### src/rtl/prog_loader_pkg.sv
// Shared types and defaults for the program loader.
package prog_loader_pkg;

    // Sequencer phases: idle, stream program in, hold core reset one cycle, run, report
    typedef enum logic [2:0] {
        StIdle,
        StLoad,
        StSettle,
        StRun,
        StFinish
    } state_e;

    typedef logic [31:0] word_t;

    localparam int unsigned DefMemWords      = 256;
    localparam int unsigned DefTimeoutCycles = 600;

endpackage

### src/rtl/run_timer.sv
// Run-phase cycle counter with saturation and budget-expiry detection.
module run_timer import prog_loader_pkg::*; #(
    parameter int unsigned LIMIT = DefTimeoutCycles
) (
    input  logic  clk,
    input  logic  rst,
    input  logic  clear,
    input  logic  enable,
    output word_t count,
    output logic  expired
);

    word_t       count_q;
    logic [32:0] count_inc;

    // One extra bit so the compare sees the value this cycle's increment produces
    assign count_inc = {1'b0, count_q} + 33'd1;

    // Count enabled cycles, sticking at all-ones rather than wrapping
    always_ff @(posedge clk or negedge rst) begin
        if (!rst) begin
            count_q <= '0;
        end else if (clear) begin
            count_q <= '0;
        end else if (enable && (count_q != '1)) begin
            count_q <= count_q + 32'd1;
        end
    end

    // Expired in the cycle whose increment reaches the budget, so the
    // caller leaves RUN after exactly LIMIT cycles
    always_comb begin
        expired = 1'b0;
        if (enable) begin
            expired = (count_inc >= {1'b0, LIMIT});
        end
    end

    assign count = count_q;

endmodule

### src/rtl/prog_loader.sv
// Program loader: streams a program into core memory over the out-of-band
// write port, releases the core from reset and supervises it until it halts
// or the run budget expires.
// Optional feature: define PROG_LOADER_CHECKSUM_EN to accumulate a running
// sum of accepted words on the checksum output (otherwise tied to zero).
module prog_loader import prog_loader_pkg::*; #(
    parameter int unsigned MEM_WORDS      = DefMemWords,
    parameter int unsigned TIMEOUT_CYCLES = DefTimeoutCycles
) (
    input  logic                       clk,
    input  logic                       rst,
    input  logic                       start,
    input  logic [$clog2(MEM_WORDS):0] load_len,
    input  logic [31:0]                in_data,
    input  logic                       in_valid,
    output logic                       in_ready,
    output logic [31:0]                oob_wr_addr,
    output logic [31:0]                oob_wr_data,
    output logic                       oob_wen,
    output logic                       comp_rst,
    input  logic                       halt,
    output logic                       busy,
    output logic                       done,
    output logic                       timed_out,
    output logic [31:0]                run_cycles,
    output logic [31:0]                checksum
);

    localparam int unsigned    LenW   = $clog2(MEM_WORDS) + 1;
    localparam logic [LenW-1:0] MaxLen = LenW'(MEM_WORDS);

    state_e          state_q, state_d;
    logic [LenW-1:0] len_clamped;
    logic [LenW-1:0] len_q;
    logic [LenW-1:0] idx_q;
    logic            last_word;
    logic            start_take;
    logic            accept;
    logic            timer_clear;
    logic            timer_en;
    logic            timer_expired;
    word_t           timer_count;
    logic            wen_q;
    word_t           addr_q;
    word_t           data_q;
    logic            done_q;
    logic            timed_out_q;

    assign len_clamped = (load_len > MaxLen) ? MaxLen : load_len;
    assign last_word   = ((idx_q + LenW'(1)) == len_q);

    // State register
    always_ff @(posedge clk or negedge rst) begin
        if (!rst) begin
            state_q <= StIdle;
        end else begin
            state_q <= state_d;
        end
    end

    // Next state and per-state control outputs
    always_comb begin
        state_d     = state_q;
        start_take  = 1'b0;
        accept      = 1'b0;
        in_ready    = 1'b0;
        comp_rst    = 1'b1;
        busy        = 1'b0;
        timer_clear = 1'b0;
        timer_en    = 1'b0;
        unique case (state_q)
            StIdle, StFinish: begin
                if (start) begin
                    start_take = 1'b1;
                    state_d    = (len_clamped != '0) ? StLoad : StSettle;
                end
            end
            StLoad: begin
                in_ready = 1'b1;
                busy     = 1'b1;
                accept   = in_valid;
                if (in_valid && last_word) begin
                    state_d = StSettle;
                end
            end
            StSettle: begin
                busy        = 1'b1;
                timer_clear = 1'b1;
                state_d     = StRun;
            end
            StRun: begin
                busy     = 1'b1;
                comp_rst = 1'b0;
                timer_en = 1'b1;
                if (halt || timer_expired) begin
                    state_d = StFinish;
                end
            end
            default: begin
                state_d = StIdle;
            end
        endcase
    end

    // Load bookkeeping and the registered memory write port
    always_ff @(posedge clk or negedge rst) begin
        if (!rst) begin
            len_q  <= '0;
            idx_q  <= '0;
            wen_q  <= 1'b0;
            addr_q <= '0;
            data_q <= '0;
        end else begin
            wen_q <= accept;
            if (start_take) begin
                len_q <= len_clamped;
                idx_q <= '0;
            end else if (accept) begin
                idx_q  <= idx_q + LenW'(1);
                addr_q <= 32'(idx_q);
                data_q <= in_data;
            end
        end
    end

    // Sticky outcome flags; halt takes priority over a same-cycle expiry
    always_ff @(posedge clk or negedge rst) begin
        if (!rst) begin
            done_q      <= 1'b0;
            timed_out_q <= 1'b0;
        end else if (start_take) begin
            done_q      <= 1'b0;
            timed_out_q <= 1'b0;
        end else if (state_q == StRun) begin
            if (halt) begin
                done_q <= 1'b1;
            end else if (timer_expired) begin
                timed_out_q <= 1'b1;
            end
        end
    end

    run_timer #(
        .LIMIT (TIMEOUT_CYCLES)
    ) u_run_timer (
        .clk     (clk),
        .rst     (rst),
        .clear   (timer_clear | start_take),
        .enable  (timer_en),
        .count   (timer_count),
        .expired (timer_expired)
    );

`ifdef PROG_LOADER_CHECKSUM_EN
    word_t sum_q;

    // Modulo-2^32 running sum of accepted words, restarted with each sequence
    always_ff @(posedge clk or negedge rst) begin
        if (!rst) begin
            sum_q <= '0;
        end else if (start_take) begin
            sum_q <= '0;
        end else if (accept) begin
            sum_q <= sum_q + in_data;
        end
    end

    assign checksum = sum_q;
`else
    assign checksum = '0;
`endif

    assign oob_wen     = wen_q;
    assign oob_wr_addr = addr_q;
    assign oob_wr_data = data_q;
    assign done        = done_q;
    assign timed_out   = timed_out_q;
    assign run_cycles  = timer_count;

endmodule

### config.mk
export PLATFORM = asap7
export DESIGN_NAME = prog_loader
export DESIGN_NICKNAME = d
export VERILOG_FILES = /design/src/rtl/prog_loader_pkg.sv /design/src/rtl/run_timer.sv /design/src/rtl/prog_loader.sv
export SDC_FILE = /design/constraint.sdc
export NUM_CORES = 1
export LEC_CHECK = 0
export ABC_AREA = 1
export BUFFER_PORTS_ARGS = -buffer_cell BUFx2_ASAP7_75t_R
export CAP_MARGIN = 40
export CORE_MARGIN = 1
export CORE_UTILIZATION = 40
export CORNER = TC
export DETAILED_ROUTE_END_ITERATION = 8
export PLACE_DENSITY_LB_ADDON = 0.3
export SETUP_SLACK_MARGIN = 15.0
export SLEW_MARGIN = 20
export SYNTH_ARGS = -nofsm -noshare
export SYNTH_HDL_FRONTEND = slang
export SYNTH_SLANG_ARGS = --single-unit
### constraint.sdc
# times in ps, capacitances in fF
create_clock -name clk -period 480 [get_ports clk]
set_input_delay 96 -clock clk [delete_from_list [all_inputs] [get_ports clk]]
set_output_delay 96 -clock clk [all_outputs]
set_load 10 [all_outputs]
* After elaboration in Yosys (flattened, before gate mapping)
Index checks and enable logic that the tools add are counted.
Storage, ports and cells: register bits 97, bits in latches 0, RAM bits 0, ROM bits 0, word-level logic and storage cells 68, memories 0
Operators by class: add/sub/neg operators 3, $mul 0, div/mod/pow operators 0, $lt $le $gt $ge 2, eq/ne operators 10, shifts and indexed selects 0, multiplexer cells 26, bitwise gates (word level) 2, reductions and logical operators 16
Operator list (number):
- 32-bit 2-to-1 mux | 2
- 32-bit by 1-bit adder with 33-bit output, second input constant | 1
- 33-bit by 10-bit greater-or-equal comparator with 1-bit output, second input constant | 1
- 32-bit by 1-bit adder with 32-bit output, second input constant | 1
- 32-bit inequality test, second input constant | 1
- 9-bit 2-to-1 mux | 3
- 1-bit 2-to-1 mux | 16
- 3-bit case mux with 4 select lines | 1
- 2-bit nonzero test | 5
- 9-bit by 1-bit adder with 9-bit output, second input constant | 1
- 9-bit equality test | 1
- 9-bit greater-than comparator, second input constant | 1
- 3-bit 2-to-1 mux | 3
- 9-bit nonzero test | 1
- 3-bit by 2-bit equality test with 1-bit output, second input constant | 2
- 2-bit inequality test, second input constant | 3
- 3-bit AND reduction | 2
- 2-bit AND reduction | 2
- 3-bit by 1-bit equality test with 1-bit output, second input constant | 1
- 3-bit equality test, second input constant | 1
- 3-bit zero test | 1
- 3-bit OR reduction | 1
- 1-bit logical AND | 2
- 2-bit 2-to-1 mux | 1
- other kinds (5) | 5

* Logic depth before layout (Yosys ltp)
Gate-level depths: netlist (run 1).
depth in word-level cells 7, gate-level depth with buffers 16, depth with buffers taken out 15

* Hierarchy
Synthesis (run 1) repeated with hierarchy kept, for this count alone.
Second synthesis, totals: cells, all modules 721, area, all modules 92.452 um^2
Modules (own cells, without submodules):
- prog_loader | instances 1, cells each 419, area each 53.931 um^2
- run_timer | instances 1, cells each 302, area each 38.520 um^2

* Worst setup path before layout (run 1)
OpenSTA, ideal clock, no wires.
path type register to register, start reg u_run_timer.count_q[2] (netlist: u_run_timer.count[2]), end reg state_q[0], library setup time 24.7 ps, arrival 328.1 ps, path slack 127.2 ps, stages on the path, launching flop included 13, buffers on the path 0, clock period less this slack 352.8 ps, cells stage by stage DFFASRHQNx1 INVx2 NAND2x1 NOR2x2 NAND3x1 XOR2x2 NAND2x1 NOR2x1 NAND2x1 OAI21x1 NOR3x1 NOR2x1 AOI21x1
Between the ends: cells in the longest elaborated chain, start to end 6
RTL lines:
- from (decl) | line run_timer.sv:13 | word_t count_q;
- from (signal assigned) | line run_timer.sv:26 | count_q <= count_q + 32'd1;
- 32-bit by 1-bit adder with 33-bit output | line run_timer.sv:17 | assign count_inc = {1'b0, count_q} + 33'd1;
- 33-bit by 10-bit greater-or-equal comparator with 1-bit output | line run_timer.sv:35 | expired = (count_inc >= {1'b0, LIMIT});
- 1-bit 2-to-1 mux | line run_timer.sv:34 | if (enable) begin
- 1-bit logical OR | line prog_loader.sv:95 | if (halt || timer_expired) begin
- 2-bit inequality test (no source line)
- 3-bit AND reduction (no source line)
- to (signal assigned) | line prog_loader.sv:55 | state_q <= StIdle;
- to (signal assigned) | line prog_loader.sv:57 | state_q <= state_d;
- to (decl) | line prog_loader.sv:32 | state_e state_q, state_d;
Every way passes these cells. A chain may end at the register's enable or synchronous reset.

* Worst setup path after layout (run 1)
start reg state_q[0], end out in_ready
Between the ends: cells in the longest elaborated chain, start to end 2
RTL lines:
- 3-bit by 1-bit equality test with 1-bit output | line prog_loader.sv:71 | unique case (state_q)
- 1-bit 2-to-1 mux | line prog_loader.sv:71
- to (decl) | line prog_loader.sv:16 | output logic in_ready,
Every way passes these cells.

==> results of run 1 <==
## logic make-up (layout without fill, tap and decap cells)
kind of cell / after synthesis / count (layout) / synth area share
AND/OR/NAND/NOR: 238 / 238 / 0.255
XOR/XNOR: 27 / 27 / 0.0476
flip-flops: 97 / 97 / 0.403
buffers and inverters: 218 / 287 / 0.132
other: 2 / 152 / 0.000959
AO/OA/AOI/OAI: 133 / 133 / 0.162
## critical path: stages (launching register included)
cell and delay, ps:
DFFASRHQNx1 76, INVx1 23, AND3x1 67, BUFx2 56
## report_power, final
| part | switching (mW) | total [mW] | internal (mW) |
|---|---|---|---|
| combinational | 0.391 | 0.547 | 0.156 |
| sequential | 0.0300 | 0.290 | 0.260 |
| clock | 0.0872 | 0.134 | 0.0470 |
| total | 0.508 | 0.971 | 0.463 |
## synth_stat cells
| library cell | instances | area [um2] |
|---|---|---|
| OR2x2 | 2 | 0.175 |
| AO32x1 | 19 | 2.22 |
| AO22x1 | 20 | 2.62 |
| AO21x1 | 46 | 4.02 |
| NOR2x2 | 6 | 0.875 |
| TIEHIx1 | 1 | 0.0437 |
| XOR2x2 | 26 | 4.17 |
| AND2x2 | 12 | 1.05 |
| DFFASRHQNx1 | 97 | 36.8 |
| NAND2x1 | 62 | 5.42 |
| NAND3x2 | 1 | 0.292 |
| AND4x1 | 2 | 0.204 |
| OA21x2 | 5 | 0.510 |
| AOI211x1 | 2 | 0.350 |
| INVx1 | 133 | 5.82 |
| NAND2x2 | 4 | 0.583 |
| OR4x1 | 2 | 0.204 |
| INVx2 | 5 | 0.292 |
| OAI21x1 | 18 | 2.10 |
| OAI22x1 | 5 | 0.729 |
| NOR2x1 | 71 | 6.21 |
| OR5x1 | 1 | 0.117 |
| OA211x2 | 1 | 0.117 |
| INVx4 | 1 | 0.0875 |
| BUFx2 | 75 | 5.47 |
| AND5x1 | 1 | 0.117 |
| AND3x1 | 52 | 4.55 |
| INVx3 | 1 | 0.0729 |
| AND2x4 | 1 | 0.146 |
| BUFx3 | 3 | 0.262 |
| AOI22x1 | 4 | 0.583 |
| NOR3x1 | 7 | 1.12 |
| AOI21x1 | 13 | 1.52 |
| TIELOx1 | 1 | 0.0437 |
| OR3x1 | 1 | 0.0875 |
| NAND3x1 | 13 | 2.08 |
| XOR2x1 | 1 | 0.175 |
## routing by layer
layer / GRT usage / wire (um)
M7: 0 / 0
M6: 0 / 0
M5: 0.0236 / 64
M4: 0.0230 / 204
M3: 0.153 / 923
M2: 0.198 / 799
## registers in the layout (all words and copies together) (netlist names), 3 cells and up
name               flops
oob_wr_data           32
state_q                3
u_run_timer.count     32
idx_q                  9
len_q                  9
oob_wr_addr            9
## final cells by class
| class | count | area, um2 |
|---|---|---|
| clock buffer | 10 | 1.09 |
| multi-input combinational | 398 | 42.4 |
| tie | 152 | 6.65 |
| fill | 1245 | 116 |
| sequential | 97 | 36.8 |
| clock inverter | 5 | 0.685 |
| tap | 110 | 3.21 |
| inverter | 140 | 6.27 |
| timing repair buffer | 132 | 10.3 |
## how the worst min path moves through the flow
stage                           from                    end  cells after the start
6_report                         rst               len_q[1]                      2
5_1_grt                          rst               len_q[1]                      2
3_5_place_dp   u_run_timer.count[13]  u_run_timer.count[13]                      1
2_1_floorplan  u_run_timer.count[14]  u_run_timer.count[14]                      1
4_1_cts                          rst               len_q[1]                      2
3_3_place_gp   u_run_timer.count[14]  u_run_timer.count[14]                      1
==> flow_metrics.tcl, run 1 <==
set metrics [dict create \
    rsz0062_at_grt "no" \
    rr_startpoint "u_run_timer.count[1]" \
    postSynthCellCount 715 \
    end_kind "output port" \
    maxCapViolations 0 \
    synth_seq_cells 97 \
    dp_worst_setup_slack_ps 101 \
    cts.hold.buffers_added 0 \
    dp.cells 1029 \
    reg2regPathDepth 12 \
    finalWirelength_mm 1.99 \
    powerDensity_nw_per_um2 9050 \
    post_cts_resized 0 \
    cts_tree "built" \
    relSlewSlack 0.634 \
    ys_warn_count 1 \
    h-tree-depth 3 \
    fmax_mhz 2580 \
    grt_max_degree 41 \
    drive_gt1_frac 0.227 \
    via_per_inst 6.45 \
    final_cells 1044 \
    worstMarginPinSlew_ps 117 \
    r2r_end "state_q[0]" \
    numCtsBuffers 9 \
    grt_pass1_vias 6003 \
    drc 0 \
    worstSetupStartpointType "register" \
    synth.cell_area_um2 91.2 \
    hold_class "in -> async" \
    startpoint "state_q[0]" \
    antenna_left 0 \
    fin_ws_ps 92.7 \
    cts_root_buf "BUFx4" \
    numPortBuffers 124 \
    ios 180 \
    num_rows 55 \
    final_common_cell "INVx1" \
    report.final.slew_viol_count 0 \
    ys_types 37 \
    die_w_um 17.1 \
    cp.required_ps 384 \
    power_leakage_nw 74.3 \
    r2r_slack_ps 98 \
    area_growth_pct 17.6 \
    setup_viol_count_final 0 \
    yosysSeqAreaShare 0.403 \
    grt_pass1_wl_mm 3.09 \
    final_util 0.480 \
    clockBufferDepth 2 \
    min_period_ps 387 \
    clkLatencyLatePin_ps 67 \
    run_status "finished, final reports clean" \
    stdcell_area_um2 107 \
    final_nets 976 \
    mostFrequentLayoutCells "INVx1, BUFx2, DFFASRHQNx1, TIEHIx1, NOR2x1" \
    finClkSkew_ps 5.26 \
    synth.avg_cell_area_um2 0.128 \
    final-hold-violation-count 0 \
    fin_tns_setup_ps 0 \
    wire_per_inst_um 1.91 \
    post_cts.repair.setup_buffers 0 \
    vias 6732 \
    grt.total_usage 0.0809 \
    insertedDiodeCount 0 \
    path_max_fanout 13 \
    p_total_mw 0.971 \
    path_clk_slew_ps 32 \
    criticalPathCategory "reg -> out" \
    die_area_um2 292 \
    crit_path_end "in_ready" \
    crit_arrival_ps 291 \
    period_share 0.807 \
    initial_core_util 0.408 \
    die_y_um 17.1 \
    vdd_drop_max_mv 4.54 \
    place_congestion 0.546 \
    drt_first_pass_iters 3 \
    drt_iter0_drc 118 \
    numClockSinks 97 \
    worst_hold_slack_ps 34.4 \
    dp_hpwl_mm 1.54 \
    place_area_um2 106 \
    overflow 0 \
    design.core.area_um2 224 \
]
Power figures use the tool's default switching activity.
==> run 2: changes to the inputs <==
==> constraint.sdc (replaced) <==
# times in ps, capacitances in fF
create_clock -name clk -period 378 [get_ports clk]
set_input_delay 75.6 -clock clk [delete_from_list [all_inputs] [get_ports clk]]
set_output_delay 75.6 -clock clk [all_outputs]
set_load 10 [all_outputs]
==> flow_metrics.tcl, run 2 (synthesized netlist as in run 1, its figures left out) <==
set metrics [dict create \
    critPathSlowestCell "DFFASRHQNx1" \
    grt_pass1_wl_mm 3.15 \
    place_congestion 0.542 \
    insertedDiodeCount 0 \
    criticalPathCategory "reg -> reg" \
    min_period_ps 359 \
    r2r_slack_ps 19 \
    drt_first_pass_iters 3 \
    final_nets 1004 \
    maxCapViolations 0 \
    power_leakage_nw 79.9 \
    vdd_drop_max_mv 4.91 \
    die_area_um2 292 \
    mostFrequentLayoutCells "INVx1, BUFx2, DFFASRHQNx1, TIEHIx1, NOR2x1" \
    final-hold-violation-count 0 \
    drc 0 \
    via_per_inst 6.29 \
    initial_core_util 0.408 \
    relSlewSlack 0.568 \
    vias 6751 \
    grtUsagem3 0.156 \
    place_area_um2 106 \
    r2r_end "state_q[0]" \
    final_common_cell "INVx1" \
    dp_hpwl_mm 1.56 \
    drt_iter0_drc 144 \
    grt_max_degree 59 \
    rr_startpoint "u_run_timer.count[4]" \
    h-tree-depth 3 \
    finClkSkew_ps 5.69 \
    path_cells "NOR2x1 > NAND2x1 > NOR2x2 > NAND3x1 > XOR2x2 > NAND2x2 > NOR2x1 > NAND2x1 > OAI21x1 > NOR3x1 > NOR2x1 > AOI21x1" \
    clkLatencyLatePin_ps 67 \
    numPortBuffers 124 \
    stdcell_area_um2 110 \
    worstMarginPinSlew_ps 138 \
    p_total_mw 1.25 \
    grt.total_usage 0.0822 \
    grt_pass1_vias 6148 \
    crit_path_frequent_cell "NOR2x1" \
    run_status "finished, final reports clean" \
    num_rows 55 \
    end_kind "register" \
    finalWirelength_mm 2.02 \
    grt_use_m4 0.0191 \
    fmax_mhz 2790 \
    reg2regPathDepth 12 \
    wire_per_inst_um 1.88 \
    design.core.area_um2 224 \
    powerDensity_nw_per_um2 11300 \
    worstSetupStartpointType "register" \
    path_max_fanout 7 \
    rsz0062_at_grt "yes" \
    cts_root_buf "BUFx4" \
    max_stage_delay_ps 67 \
    busiest_layer "M2" \
    period_share 0.950 \
    ios 180 \
    numCtsBuffers 9 \
    crit_arrival_ps 407 \
    die_w_um 17.1 \
    cts_tree "built" \
    setup_viol_count_final 0 \
    m2_usage 0.207 \
    fin_tns_setup_ps 0 \
    antenna_left 0 \
    path_clk_slew_ps 32 \
    numClockSinks 97 \
    die_y_um 17.1 \
    clockBufferDepth 2 \
    cp.required_ps 426 \
    overflow 0 \
    report.final.slew_viol_count 0 \
    hold_class "in -> async" \
    fillers 1268 \
    area_growth_pct 20.4 \
    drive_gt1_frac 0.261 \
]
==> run 2: worst max path at each step <==
stage	from	to	slack, ps	depth (start not counted)
final	u_run_timer.count[4]	state_q[0]	19	12
after global routing	u_run_timer.count[8]	state_q[2]	9	14
after CTS	u_run_timer.count[16]	timed_out	17	13
after detailed placement	u_run_timer.count[13]	state_q[2]	11	14
after global placement	u_run_timer.count[13]	state_q[2]	8	14
after floorplan	u_run_timer.count[2]	state_q[0]	25	12
==> run 2: per-stage QoR <==
stage / hold slack, ps / instances / worst slack [ps] / utilization
floorplan: 54.4 / 865 / 25.2 / -
global placement: 65.3 / 1043 / 7.89 / 0.475
detailed placement: 67.3 / 1043 / 10.7 / 0.475
CTS: 17.1 / 1063 / 16.9 / 0.485
global route: 15.2 / 1073 / 8.70 / 0.491
finish: 13.9 / 1073 / 19.0 / 0.491
==> run 2: layer usage <==
| layer | vias up | wire, um | part of all wire |
|---|---|---|---|
| M7 | - | 0 | 0 |
| M6 | 0 | 0 | 0 |
| M5 | 0 | 66 | 0.033 |
| M4 | 99 | 184 | 0.091 |
| M3 | 443 | 936 | 0.46 |
| M2 | 3659 | 832 | 0.41 |
| M1 | 2550 | - | - |
==> run 2: repair_timing <==
action / 4_1_cts / 5_1_grt
gates cloned: 0 / 0
pin swaps: 0 / 12
setup buffers: 4 / 10
hold buffers: 0 / 0
hold endpoints to repair: 0 / 0
resized for setup: 3 / 8
setup endpoints to repair: 4 / 6
==> run 2: area by class of cell <==
cell class | count | area, um2 | share of cell area
Tap cell | 110 | 3.21 | 0.0292
Tie cell | 152 | 6.65 | 0.0605
Inverter | 140 | 6.30 | 0.0573
Clock inverter | 5 | 0.671 | 0.00610
Timing Repair Buffer | 160 | 12.3 | 0.112
Multi-Input combinational cell | 398 | 42.8 | 0.389
Sequential cell | 97 | 36.8 | 0.335
Clock buffer | 11 | 1.17 | 0.0106
==> run 2: where the power goes <==
part	total (mW)	internal (mW)	leakage, nW	switching [mW]
Sequential	0.365	0.330	14.9	0.0351
Clock	0.173	0.0620	1.93	0.111
Combinational	0.709	0.207	63.1	0.502
==> run 2: critical path, delay by kind of cell (launching register included) <==
kind             cells  cell delay (ps)
flip-flops           1               67
AO/OA/AOI/OAI        2               30
AND/OR/NAND/NOR      9              201
XOR/XNOR             1               37
